### src/rtl/oc_pkg.sv
// Shared types and constants for the ones' complement checksum controller.
package oc_pkg;

  localparam int unsigned WORD_W = 4;
  localparam logic [WORD_W-1:0] OC_NEG_ZERO = 4'hF;

  typedef enum logic [1:0] {
    IDLE  = 2'd0,
    ACCUM = 2'd1,
    DONE  = 2'd2
  } state_e;

endpackage

### src/rtl/oc_adder.sv
// Combinational 4-bit ones' complement adder with end-around carry.
module oc_adder
  import oc_pkg::*;
(
  input  logic [WORD_W-1:0] a,
  input  logic [WORD_W-1:0] b,
  output logic [WORD_W-1:0] y
);

  logic [WORD_W:0] t;

  // Folding the carry back in cannot overflow a second time, so one fold is enough.
  always_comb begin
    t = {1'b0, a} + {1'b0, b};
    y = t[WORD_W-1:0] + {{(WORD_W-1){1'b0}}, t[WORD_W]};
  end

endmodule

### src/rtl/oc_checksum_ctrl.sv
// Streams len words through oc_adder and reports the ones' complement checksum.
// Optional OC_VERIFY_EN adds the 'ok' output (final sum equals negative zero).
module oc_checksum_ctrl
  import oc_pkg::*;
(
  input  logic              clk,
  input  logic              reset,
  input  logic              start,
  input  logic [WORD_W-1:0] len,
  input  logic              in_valid,
  input  logic [WORD_W-1:0] in_data,
  output logic              in_ready,
  output logic              busy,
  output logic              done,
  output logic [WORD_W-1:0] sum,
  output logic [WORD_W-1:0] checksum
`ifdef OC_VERIFY_EN
  ,
  output logic              ok
`endif
);

  state_e            state_q, state_d;
  logic [WORD_W-1:0] cnt_q, cnt_d;
  logic [WORD_W-1:0] sum_q, sum_d;
  logic [WORD_W-1:0] checksum_q, checksum_d;
  logic              in_ready_q, in_ready_d;
  logic              busy_q, busy_d;
  logic              done_q, done_d;
  logic [WORD_W-1:0] add_y;
`ifdef OC_VERIFY_EN
  logic              ok_q, ok_d;
`endif

  oc_adder u_adder (
    .a (sum_q),
    .b (in_data),
    .y (add_y)
  );

  always_comb begin
    // NOTE: every signal assigned here gets a default first, so no latch is inferred.
    state_d    = state_q;
    cnt_d      = cnt_q;
    sum_d      = sum_q;
    checksum_d = checksum_q;
`ifdef OC_VERIFY_EN
    ok_d       = ok_q;
`endif

    unique case (state_q)
      IDLE: begin
        if (start) begin
          sum_d = '0;
          if (len == '0) begin
            state_d = DONE;
          end else begin
            cnt_d   = len;
            state_d = ACCUM;
          end
        end
      end
      ACCUM: begin
        if (in_valid && in_ready_q) begin
          sum_d = add_y;
          cnt_d = cnt_q - 1'b1;
          if (cnt_q == WORD_W'(1)) state_d = DONE;
        end
      end
      DONE:    state_d = IDLE;
      default: state_d = IDLE;
    endcase

    // Result registers load only on entry to DONE and then hold.
    if (state_d == DONE) begin
      checksum_d = ~sum_d;
`ifdef OC_VERIFY_EN
      ok_d       = (sum_d == OC_NEG_ZERO);
`endif
    end

    in_ready_d = (state_d == ACCUM);
    busy_d     = (state_d != IDLE);
    done_d     = (state_d == DONE);
  end

  // NOTE: sequential state uses non-blocking assignments so all flops update together.
  always_ff @(posedge clk) begin
    if (reset) begin
      state_q    <= IDLE;
      cnt_q      <= '0;
      sum_q      <= '0;
      checksum_q <= '0;
      in_ready_q <= 1'b0;
      busy_q     <= 1'b0;
      done_q     <= 1'b0;
`ifdef OC_VERIFY_EN
      ok_q       <= 1'b0;
`endif
    end else begin
      state_q    <= state_d;
      cnt_q      <= cnt_d;
      sum_q      <= sum_d;
      checksum_q <= checksum_d;
      in_ready_q <= in_ready_d;
      busy_q     <= busy_d;
      done_q     <= done_d;
`ifdef OC_VERIFY_EN
      ok_q       <= ok_d;
`endif
    end
  end

  assign in_ready = in_ready_q;
  assign busy     = busy_q;
  assign done     = done_q;
  assign sum      = sum_q;
  assign checksum = checksum_q;
`ifdef OC_VERIFY_EN
  assign ok       = ok_q;
`endif

endmodule

### config.mk
export PLATFORM = ihp-sg13g2
export DESIGN_NAME = oc_checksum_ctrl
export DESIGN_NICKNAME = d
export VERILOG_FILES = /design/src/rtl/oc_pkg.sv /design/src/rtl/oc_adder.sv /design/src/rtl/oc_checksum_ctrl.sv
export SDC_FILE = /design/constraint.sdc
export NUM_CORES = 1
export LEC_CHECK = 0
export BUFFER_PORTS_ARGS = -buffer_cell sg13g2_buf_1
export CAP_MARGIN = 20
export CORE_MARGIN = 17
export CORE_UTILIZATION = 45
export DETAILED_ROUTE_END_ITERATION = 6
export PLACE_DENSITY = 0.76
export RECOVER_POWER = 50
export SLEW_MARGIN = 20
export SYNTH_ARGS = -nofsm -noshare
export SYNTH_HDL_FRONTEND = slang
export SYNTH_SLANG_ARGS = --single-unit
### constraint.sdc
create_clock -name clk -period 2.4 [get_ports clk]
set_clock_uncertainty 0.2 [all_clocks]
set_input_delay 0.48 -clock clk [delete_from_list [all_inputs] [get_ports clk]]
set_output_delay 0.48 -clock clk [all_outputs]
set_load 0.005 [all_outputs]
==> results.md, run 1 <==
* Worst setup SP type: flop
* Most frequent CP cell: a21oi_1
* Initial antenna violation count at 0
* Worst r2r src: state_q[0]$_SDFF_PP0_
* Grt peak-use layer: Metal2
* Slew margin rel. at approximately nine tenths
* Clk root buf: buf_2
* Area Growth Syn to Fin at 15.3%
* CP Cell Sequence: buf_1, nand2_1, or4_1, a21oi_1, o21ai_1, a21oi_1
* Kind of critical path: flop to flop
* Vias/cell at 5.98
* Maximum clock rate at between 600 and 700 MHz
* Crit. Startpoint: state_q[0]$_SDFF_PP0_
* Clk buf depth at 2
* Die Height at 101 µm
* HP Class: flop to flop
* Max Cap Violations at 0
* CP bufs+invs at 1
* Die area at 0.0101 mm²
* RSZ-0062 raised after global routing: false
* Top delay family on crit path: simple AND/OR/NAND/NOR gates
* Post-DP HPWL at 3.23 mm
* TritonCTS Sinks at 15
* Max-fanout violation count at 0
* Endpoints failing hold at 0
* Post-CTS sizing at 0
* Main synth FF type: dfrbpq_1
* Metal2 usage at 14.4%
* Setup ws final at 0.805 ns
* Metal3 usage at 9.27%
* Mapped Cells at 146
* GRT Util Overall at 5.77%
* Layout net count at approximately 200
* Fin crit share at 66.5%
* CP endpoint kind: flop
* First-pass GRT wire length at 6.33 mm
* Number of setup buffers added after CTS at 0
* Placeable Area at about 0.0043 mm²
* Maximum vdd ir drop at 0.00174 V
* Hold depth at 2
* Tmin final at 1.60 ns
* Hold endpoint: sum[0]$_SDFF_PP0_
* Sequential-to-total area share from yosys stat at 36.7%
* Vias at approximately 1100
* Post-Syn Area at between 0.002 and 0.0025 mm²
* Crit-path max cell delay at 0.30 ns
* Hold path start: sum[0]$_SDFF_PP0_
* CTS tree: done
* TritonCTS Buffers at 5
* WL final at 3.86 mm
* Port bufs at 22
* Critical-path maximum fanout at 8
* Vias in the first global route at 1137
* Chip Width at 101 µm
* R2r worst-path depth at 6
* Metal4 usage at 0%
* Row count at 17
* Synth warn at 1
* FF-to-FF End: checksum[0]$_SDFFE_PP0P_
* Post-DP Area at 0.00226 mm²
* Worst Path Required at 2.26 ns
* Post-route cell area at 0.00231 mm²
* Well Taps at 0
* Global placement routability congestion at around 0.47
* Worst path arrival time at 1.45 ns
* Seq cells post-synth at 15
* Post-Syn Area per Cell at 13.7 µm²
* Starting density of the core at 47.0%
* Post-Route Setup TNS at 0 ns
* Routed length per instance at 20.4 µm
* Worst skew pair latency at ~0.18 ns
* Final setup viols at 0
* Pleak at 126 nW
* Number of DRC markers in iteration 0 at 62
* Status: complete, no violations
* DRC at 0
* # hold bufs at CTS at 0
* Antenna diodes at 0
* Boundary pin count at 23
* Worst-Margin Slew at 0.214 ns
* Reg2Reg Setup Slack at 0.80 ns
* Final ANT Viol Nets at 0
* Largest net degree at the start of global routing at 9
* # H-tree levels at 2
* Clock transition at the registers of the reported paths at 0.05 ns
* Worst-path cell with the longest stage delay: or4_1
* Fin. max-slew vios at 0
* Pre-CTS setup slack at 0.728 ns
* Synth cell types at 31
* DRT Pass-1 Iters at 4
* Grt ovf at 0
* Share of layout cells above drive strength 1 at 3.70%
* Fill count at around 260
* Pwr dens at 241 mW/mm²
## sequential cells by signal (all words and copies together) (netlist names)
name      cells
cnt_q         4
checksum      4
state_q       2
busy          1
sum           4
## synth_stat cells (all sizes together) (4+ instances only)
master | number | area share [%]
a21oi | 17 | 8.0
nand2 | 17 | 6.3
nor2 | 17 | 6.3
dfrbpq | 15 | 37
o21ai | 13 | 5.9
inv | 7 | 1.9
nand2b | 7 | 3.2
a221oi | 6 | 4.4
nand3 | 6 | 2.7
a22oi | 4 | 2.2
buf | 4 | 1.9
or2 | 4 | 1.8
xor2 | 4 | 2.9
## worst max path at each step
stage	endpoint	slack, ns	cells after the start
after floorplan	checksum[1]$_SDFFE_PP0P_	0.96	5
after global placement	checksum[0]$_SDFFE_PP0P_	0.72	6
after detailed placement	checksum[2]$_SDFFE_PP0P_	0.73	6
after CTS	checksum[0]$_SDFFE_PP0P_	0.92	6
after global routing	checksum[3]$_SDFFE_PP0P_	0.70	6
final	checksum[0]$_SDFFE_PP0P_	0.80	6
## worst register-to-register path, stage by stage (launching register included)
cell and delay (ns):
dfrbpq_1 0.25, buf_1 0.16, nand2_1 0.22, or4_1 0.30
a21oi_1 0.19, o21ai_1 0.10, a21oi_1 0.07
## stage by stage
step / cells / util (%) / hold slack, ns / total power [mW]
after global placement: 183 / 53.1 / 0.104 / 0.459
final: 189 / 54.2 / 0.125 / 0.555
after CTS: 189 / 54.3 / 0.126 / 0.558
after floorplan: 160 / - / 0.0894 / 0.434
after detailed placement: 183 / 53.1 / 0.114 / 0.461
after global routing: 189 / 54.2 / 0.158 / 0.583
## layer usage
layer,vias up,share of wire (%),routed length (µm)
Metal1,604,-,-
Metal5,-,0,0
Metal2,498,52,2000
Metal4,0,2.7,103
Metal3,28,46,1760
## cells by family (layout without fill, tap and decap cells)
logic type	Yosys count	in the layout	synth area share (%)
DFF	15	15	36.7
muxes	3	3	2.72
xor gates and xnor gates	6	6	4.35
AOI/OAI and AO/OA	43	43	22.3
other	1	15	0.363
and+or+nand+nor	67	67	29.7
buffers and inverters	11	40	3.81
## cells in the final DEF, fill, tap and decap left out, types with 4 or more instances in the layout
| cell | netlist | layout |
|---|---|---|
| dfrbpq_1 | 15 | 15 |
| a221oi_1 | 6 | 6 |
| nand3_1 | 6 | 6 |
| buf_1 | 2 | 27 |
| nor2_1 | 16 | 16 |
| o21ai_1 | 13 | 13 |
| tiehi | 1 | 15 |
| nand2_1 | 16 | 17 |
| xor2_1 | 4 | 4 |
| nand2b_1 | 7 | 7 |
| or2_1 | 4 | 4 |
| inv_1 | 7 | 8 |
| buf_2 | 1 | 5 |
| a21oi_1 | 16 | 16 |
| a22oi_1 | 4 | 4 |
## final cells by class
type	count	area [µm²]	area share (%)
Multi-Input combinational cell	119	1180	51.1
Inverter	7	38.1	1.65
Clock inverter	1	5.44	0.236
Clock buffer	5	45.4	1.97
Sequential cell	15	735	31.8
Tie cell	15	109	4.72
Timing Repair Buffer	27	196	8.49
## where the power goes
part	switching [mW]	total (mW)	internal, mW
combinational	0.0551	0.0921	0.0370
clock	0.0546	0.0971	0.0423
sequential	0.00893	0.366	0.357
total	0.119	0.555	0.437
(Power assumes the default switching activity.)
==> run 2: changes to the inputs <==
==> constraint.sdc (replaced) <==
create_clock -name clk -period 1.53 [get_ports clk]
set_clock_uncertainty 0.2 [all_clocks]
set_input_delay 0.306 -clock clk [delete_from_list [all_inputs] [get_ports clk]]
set_output_delay 0.306 -clock clk [all_outputs]
set_load 0.005 [all_outputs]
==> run 2 against run 1 <==
Compared with the run above:
- first-iteration DRC count is 81% higher
- register-to-register slack got worse by 0.64 ns
- non-clock buffer count is 2 higher
- global-route usage increased by 0.23 points
==> results.md, run 2 (same netlist as run 1, synthesis figures left out) <==
* Final ANT Viol Nets at 0
* Post-DP HPWL at 3.15 mm
* Hold depth at 2
* Slew margin rel. at about 90%
* # H-tree levels at 2
* Switching share of total power at between 20% and 30%
* Post-layout power at 877 µW
* Pleak at roughly 130 nW
* Fin. max-slew vios at 0
* Flop pwr share at 65.8%
* Worst Path Required at 1.40 ns
* Port bufs at 22
* Antenna diodes at 0
* CP endpoint kind: flop
* Clock transition at the registers of the reported paths at 0.05 ns
* WP depth at 5
* Worst skew pair latency at 0.18 ns
* Starting density of the core at 47.0%
* Endpoints failing hold at 0
* DRT Pass-1 Iters at 4
* WL final at 3.94 mm
* Kind of critical path: flop to flop
* Area Growth Syn to Fin at 16.0%
* Final hold slack at 0.129 ns
* Final core utilization at a little over half
* Largest net degree at the start of global routing at 9
* Internal at 686 µW
* DRC at 0
* Fin crit share at 89.4%
* Final setup viols at 0
* Post-CTS sizing at 0
* Worst-path cell with the longest stage delay: dfrbpq_1
* Worst setup SP type: flop
* Max Cap Violations at 0
* Status: complete, no violations
* Switching power at between 150 and 200 µW
* Boundary pin count at 23
* Pwr dens at 377 mW/mm²
* Critical-path maximum fanout at 7
* CP bufs+invs at 0
* Post-Route Setup TNS at 0 ns
* Die Height at 101 µm
* Vias/cell at 6.24
* Layout net count at just over 200
* Die area at around 0.010 mm²
* CTS tree: done
* Vias in the first global route at 1142
* RSZ-0062 raised after global routing: false
* Well Taps at 0
* Number of setup buffers added after CTS at 0
* Area of the multi-input gates at roughly 0.0012 mm²
* Tmin final at approximately 1.4 ns
* Initial antenna violation count at 0
* Worst path arrival time at 1.23 ns
* Maximum clock rate at roughly 730 MHz
* Share of layout cells above drive strength 1 at 3.66%
* Maximum vdd ir drop at 0.00327 V
* Commonest non-fill, non-tap cell in the layout: buf_1
* Most frequent CP cell: nand3_1
* Worst-Margin Slew at 0.229 ns
* Chip Width at just over 100 µm
* CP Cell Sequence: a22oi_1, o21ai_1, nand3_1, nand3_1, and4_1
* Placeable Area at 0.00426 mm²
* Grt ovf at 0
* Post-route cell area at around 0.0023 mm²
* GRT Util Overall at 6.00%
* Number of DRC markers in iteration 0 at ~110
* Clk buf depth at 2
* Fill count at 254
* R2r worst-path depth at 5
* Max-fanout violation count at 0
* Vias at 1191
* Combinational share of power at about 16%
* Clock share of power at 17.8%
* Top delay family on crit path: simple AND/OR/NAND/NOR gates
* TritonCTS Buffers at 5
* First-pass GRT wire length at 6.62 mm
* Crit-path max cell delay at 0.28 ns
* Clk root buf: buf_2
* Global placement routability congestion at 0.473
* # hold bufs at CTS at 0
* FF+latch area at 735 µm²
* HP Class: flop to flop
* Post-DP Area at 0.00228 mm²
* TritonCTS Sinks at 15
* Most frequent cells in the layout: 29 x buf_1, 17 x nand2_1, 16 x a21oi_1, 16 x nor2_1
* Routed length per instance at 20.6 µm
* Row count at 17
-- run 2: changes by cell type in the layout (fill, tap and decap cells not counted) --
cell   previous run  this run
buf_1            27        29
-- run 2: cell type report --
type / count / share of cell area, %
clock buffers: 5 / 1.95
clock inverters: 1 / 0.234
inverters: 7 / 1.64
multi-input cells: 119 / 50.8
flip-flops and latches: 15 / 31.6
tie cells: 15 / 4.69
repair buffers: 29 / 9.06
-- run 2: final timing paths --
kind,slack (ns),end,startpoint
setup / recovery,0.16,checksum[1]$_SDFFE_PP0P_,sum[2]$_SDFF_PP0_
hold / removal,0.13,cnt_q[1]$_SDFFE_PP0P_,cnt_q[1]$_SDFFE_PP0P_
hold reg to reg,0.13,cnt_q[1]$_SDFFE_PP0P_,cnt_q[1]$_SDFFE_PP0P_
setup reg to reg,0.16,checksum[1]$_SDFFE_PP0P_,sum[2]$_SDFF_PP0_
-- run 2: worst min-delay path: cells and delay by family, from the launching register on --
family / cells / cell delay, ns
and+or+nand+nor: 1 / 0.05
AOI/OAI and AO/OA: 1 / 0.05
DFF: 1 / 0.19
-- run 2: per-layer routing --
layer | vias to the layer above | share of wire [%] | global-route usage (%) | wire [µm]
Metal5 | - | 0 | 0 | 0
Metal4 | 0 | 5.1 | 0 | 201
Metal2 | 530 | 47 | 14.7 | 1860
Metal3 | 55 | 48 | 9.87 | 1880
Metal1 | 606 | - | - | -
-- run 2: stage by stage --
step                      cells  worst slack [ns]
after floorplan             160             0.268
after global placement      185            0.0464
after detailed placement    185            0.0198
after CTS                   191             0.188
after global routing        191            0.0470
final                       191             0.163
-- run 2: power by group through the flow --
stage | clock network (mW) | logic (mW) | registers (mW)
after floorplan | 0 | 0.102 | 0.579
after global placement | 0 | 0.138 | 0.584
after detailed placement | 0 | 0.141 | 0.584
after CTS | 0.162 | 0.142 | 0.576
after global routing | 0.177 | 0.162 | 0.578
final | 0.156 | 0.144 | 0.576
==> run 3: changes to the inputs <==
--- a/config.mk
+++ b/config.mk
@@ -12,6 +12,7 @@
 export DETAILED_ROUTE_END_ITERATION = 6
 export PLACE_DENSITY = 0.76
 export RECOVER_POWER = 50
+export SETUP_SLACK_MARGIN = 0.2
 export SLEW_MARGIN = 20
 export SYNTH_ARGS = -nofsm -noshare
 export SYNTH_HDL_FRONTEND = slang
==> run 3 against run 2 <==
Compared with the run above:
- design area rose by 4.5%
- flip-flop and latch count did not move
- wire length is 9.8% higher
- utilization is 2.4 points higher
- worst setup slack improved by 0.041 ns
- largest cell class unchanged
- critical path depth rose by 2
- combinational power rose by 9.7%
- die area unchanged
- power rose by 1.5%
==> results.md, run 3 (same netlist as run 1, synthesis figures left out) <==
* Status: complete, no violations
* # hold bufs at CTS at 0
* Critical-path maximum fanout at 7
* CTS tree: done
* Clk root buf: buf_2
* Final hold slack at around 0.13 ns
* WL Metal2 at roughly 2.1 mm
* Initial antenna violation count at 0
* Pwr dens at about 370 mW/mm²
* Endpoints failing hold at 0
* Vias/cell at 6.26
* Hold endpoint: cnt_q[1]$_SDFFE_PP0P_
* Most frequent cells in the layout: 35 x buf_1, 16 x nand2_1, 15 x a21oi_1, 15 x dfrbpq_1, 15 x tiehi
* R2r worst-path depth at 7
* TritonCTS Buffers at 5
* Worst Path Required at 1.40 ns
* Worst skew pair latency at 0.18 ns
* CP endpoint kind: flop
* Port bufs at 22
* Starting density of the core at 47.0%
* Maximum clock rate at 754 MHz
* Hold path start: cnt_q[1]$_SDFFE_PP0P_
* Grt ovf at 0
* Global placement routability congestion at approximately 0.47
* Worst-Margin Slew at 0.181 ns
* Share of layout cells above drive strength 1 at 8.50%
* Vias at 1252
* Metal4 WL at about 280 µm
* Hold depth at 2
* Worst r2r src: sum[2]$_SDFF_PP0_
* Tmin final at around 1.3 ns
* Fill count at 249
* Largest net degree at the start of global routing at 9
* DRT Pass-1 Iters at 4
* Die area at ~0.010 mm²
* Reg2Reg Setup Slack at a little over 0.2 ns
* Max-fanout violation count at 0
* FF-to-FF End: checksum[1]$_SDFFE_PP0P_
* Pre-CTS setup slack at 0.0198 ns
* Chip Width at 101 µm
* Layout Cells excl Fill at 200
* Number of DRC markers in iteration 0 at 179
* Maximum vdd ir drop at 0.00327 V
* Clk buf depth at 2
* First-pass GRT wire length at around 6.7 mm
* Uppermost layer routed: Metal4
* Kind of critical path: flop to flop
* Clock transition at the registers of the reported paths at about 0.050 ns
* Row count at 17
* WL final at 4.33 mm
* GRT Util Overall at 6.09%
* Pleak at 122 nW
* Final ANT Viol Nets at 0
* DRC at 0
* Commonest non-fill, non-tap cell in the layout: buf_1
* RSZ-0062 raised after global routing: false
* Boundary pin count at 23
* Final setup viols at 0
* HP Class: flop to flop
* Die Height at 101 µm
* Post-Route Setup TNS at 0 ns
* Worst path arrival time at 1.20 ns
* # H-tree levels at 2
* Slew margin rel. at 92.8%
* Well Taps at 0
* Antenna diodes at 0
* Area Growth Syn to Fin at 21.2%
* Placeable Area at 0.00426 mm²
* Max Cap Violations at 0
* Placed cell count at 185
* Setup ws final at slightly above 0.2 ns
* Routed length per instance at 21.6 µm
* TritonCTS Sinks at 15
* Fin. max-slew vios at 0
* Fin crit share at between 80% and 90%
* Routed Metal3 length at 1.95 mm
* Layout net count at 213
* Vias in the first global route at about 1200
* Worst setup SP type: flop
* Post-DP HPWL at 3.15 mm
## run 3: changes by cell type in the layout (fill, tap and decap cells not counted)
cell / previous run / this run
or2_2: 0 / 1
nand2_1: 17 / 16
a21oi_1: 16 / 15
nor4_2: 0 / 1
nor2_2: 1 / 4
nor2_1: 16 / 13
a21oi_2: 1 / 2
nand2_2: 0 / 1
buf_1: 29 / 35
buf_2: 5 / 8
or2_1: 4 / 3
nor4_1: 1 / 0
## run 3: layout make-up
cell class              instances  area (µm²)  area share (%)
multi-input cells             119        1210            50.0
flip-flops and latches         15         735            30.3
repair buffers                 38         281            11.6
clock buffers                   5        45.4            1.87
inverters                       7        38.1            1.57
clock inverters                 1        5.44           0.224
tie cells                      15         109            4.49
## run 3: through the flow
stage	power, mW	cell area (µm²)	util, %
after floorplan	0.681	2100	-
after global placement	0.722	2280	53.5
after detailed placement	0.725	2280	53.5
after CTS	0.882	2340	54.9
after global routing	0.930	2430	57.0
final	0.890	2430	57.0
## run 3: worst max-delay path by stage
stage                      start                       end  slack (ns)  cells past startpoint
5_1_grt        sum[2]$_SDFF_PP0_  checksum[0]$_SDFFE_PP0P_        0.11                      7
2_1_floorplan           in_valid  checksum[1]$_SDFFE_PP0P_        0.27                      5
4_1_cts               in_data[2]  checksum[1]$_SDFFE_PP0P_        0.20                      6
6_report       sum[2]$_SDFF_PP0_  checksum[1]$_SDFFE_PP0P_        0.20                      7
3_3_place_gp          in_data[2]         sum[2]$_SDFF_PP0_        0.05                      6
3_5_place_dp          in_data[2]  checksum[1]$_SDFFE_PP0P_        0.02                      6
## run 3: power breakdown
group          internal, mW  total (mW)  switching (mW)
sequential            0.560       0.576          0.0158
combinational        0.0646       0.158          0.0931
clock                0.0666       0.156          0.0893
total                 0.691       0.890           0.198
## run 3: layer usage
| layer | vias up | GRT usage, % |
|---|---|---|
| Metal1 | 624 | - |
| Metal2 | 572 | 15.1 |
| Metal3 | 56 | 9.91 |
| Metal4 | 0 | 0 |
| Metal5 | - | 0 |
## run 3: repair_timing
| item | in CTS | in global routing |
|---|---|---|
| setup endpoints to repair | 2 | 11 |
| pin swaps | 2 | 2 |
| hold endpoints to repair | 0 | 0 |
| setup buffers | 1 | 8 |
| gates resized for setup | 1 | 11 |
| cloned | 0 | 0 |
## run 3: worst max-delay path, cell delays in order, from the launching register on
cell	delay, ns
dfrbpq_1	0.26
a22oi_1	0.15
buf_1	0.11
buf_1	0.07
or3_1	0.15
o21ai_1	0.07
nand3_1	0.11
and4_1	0.11
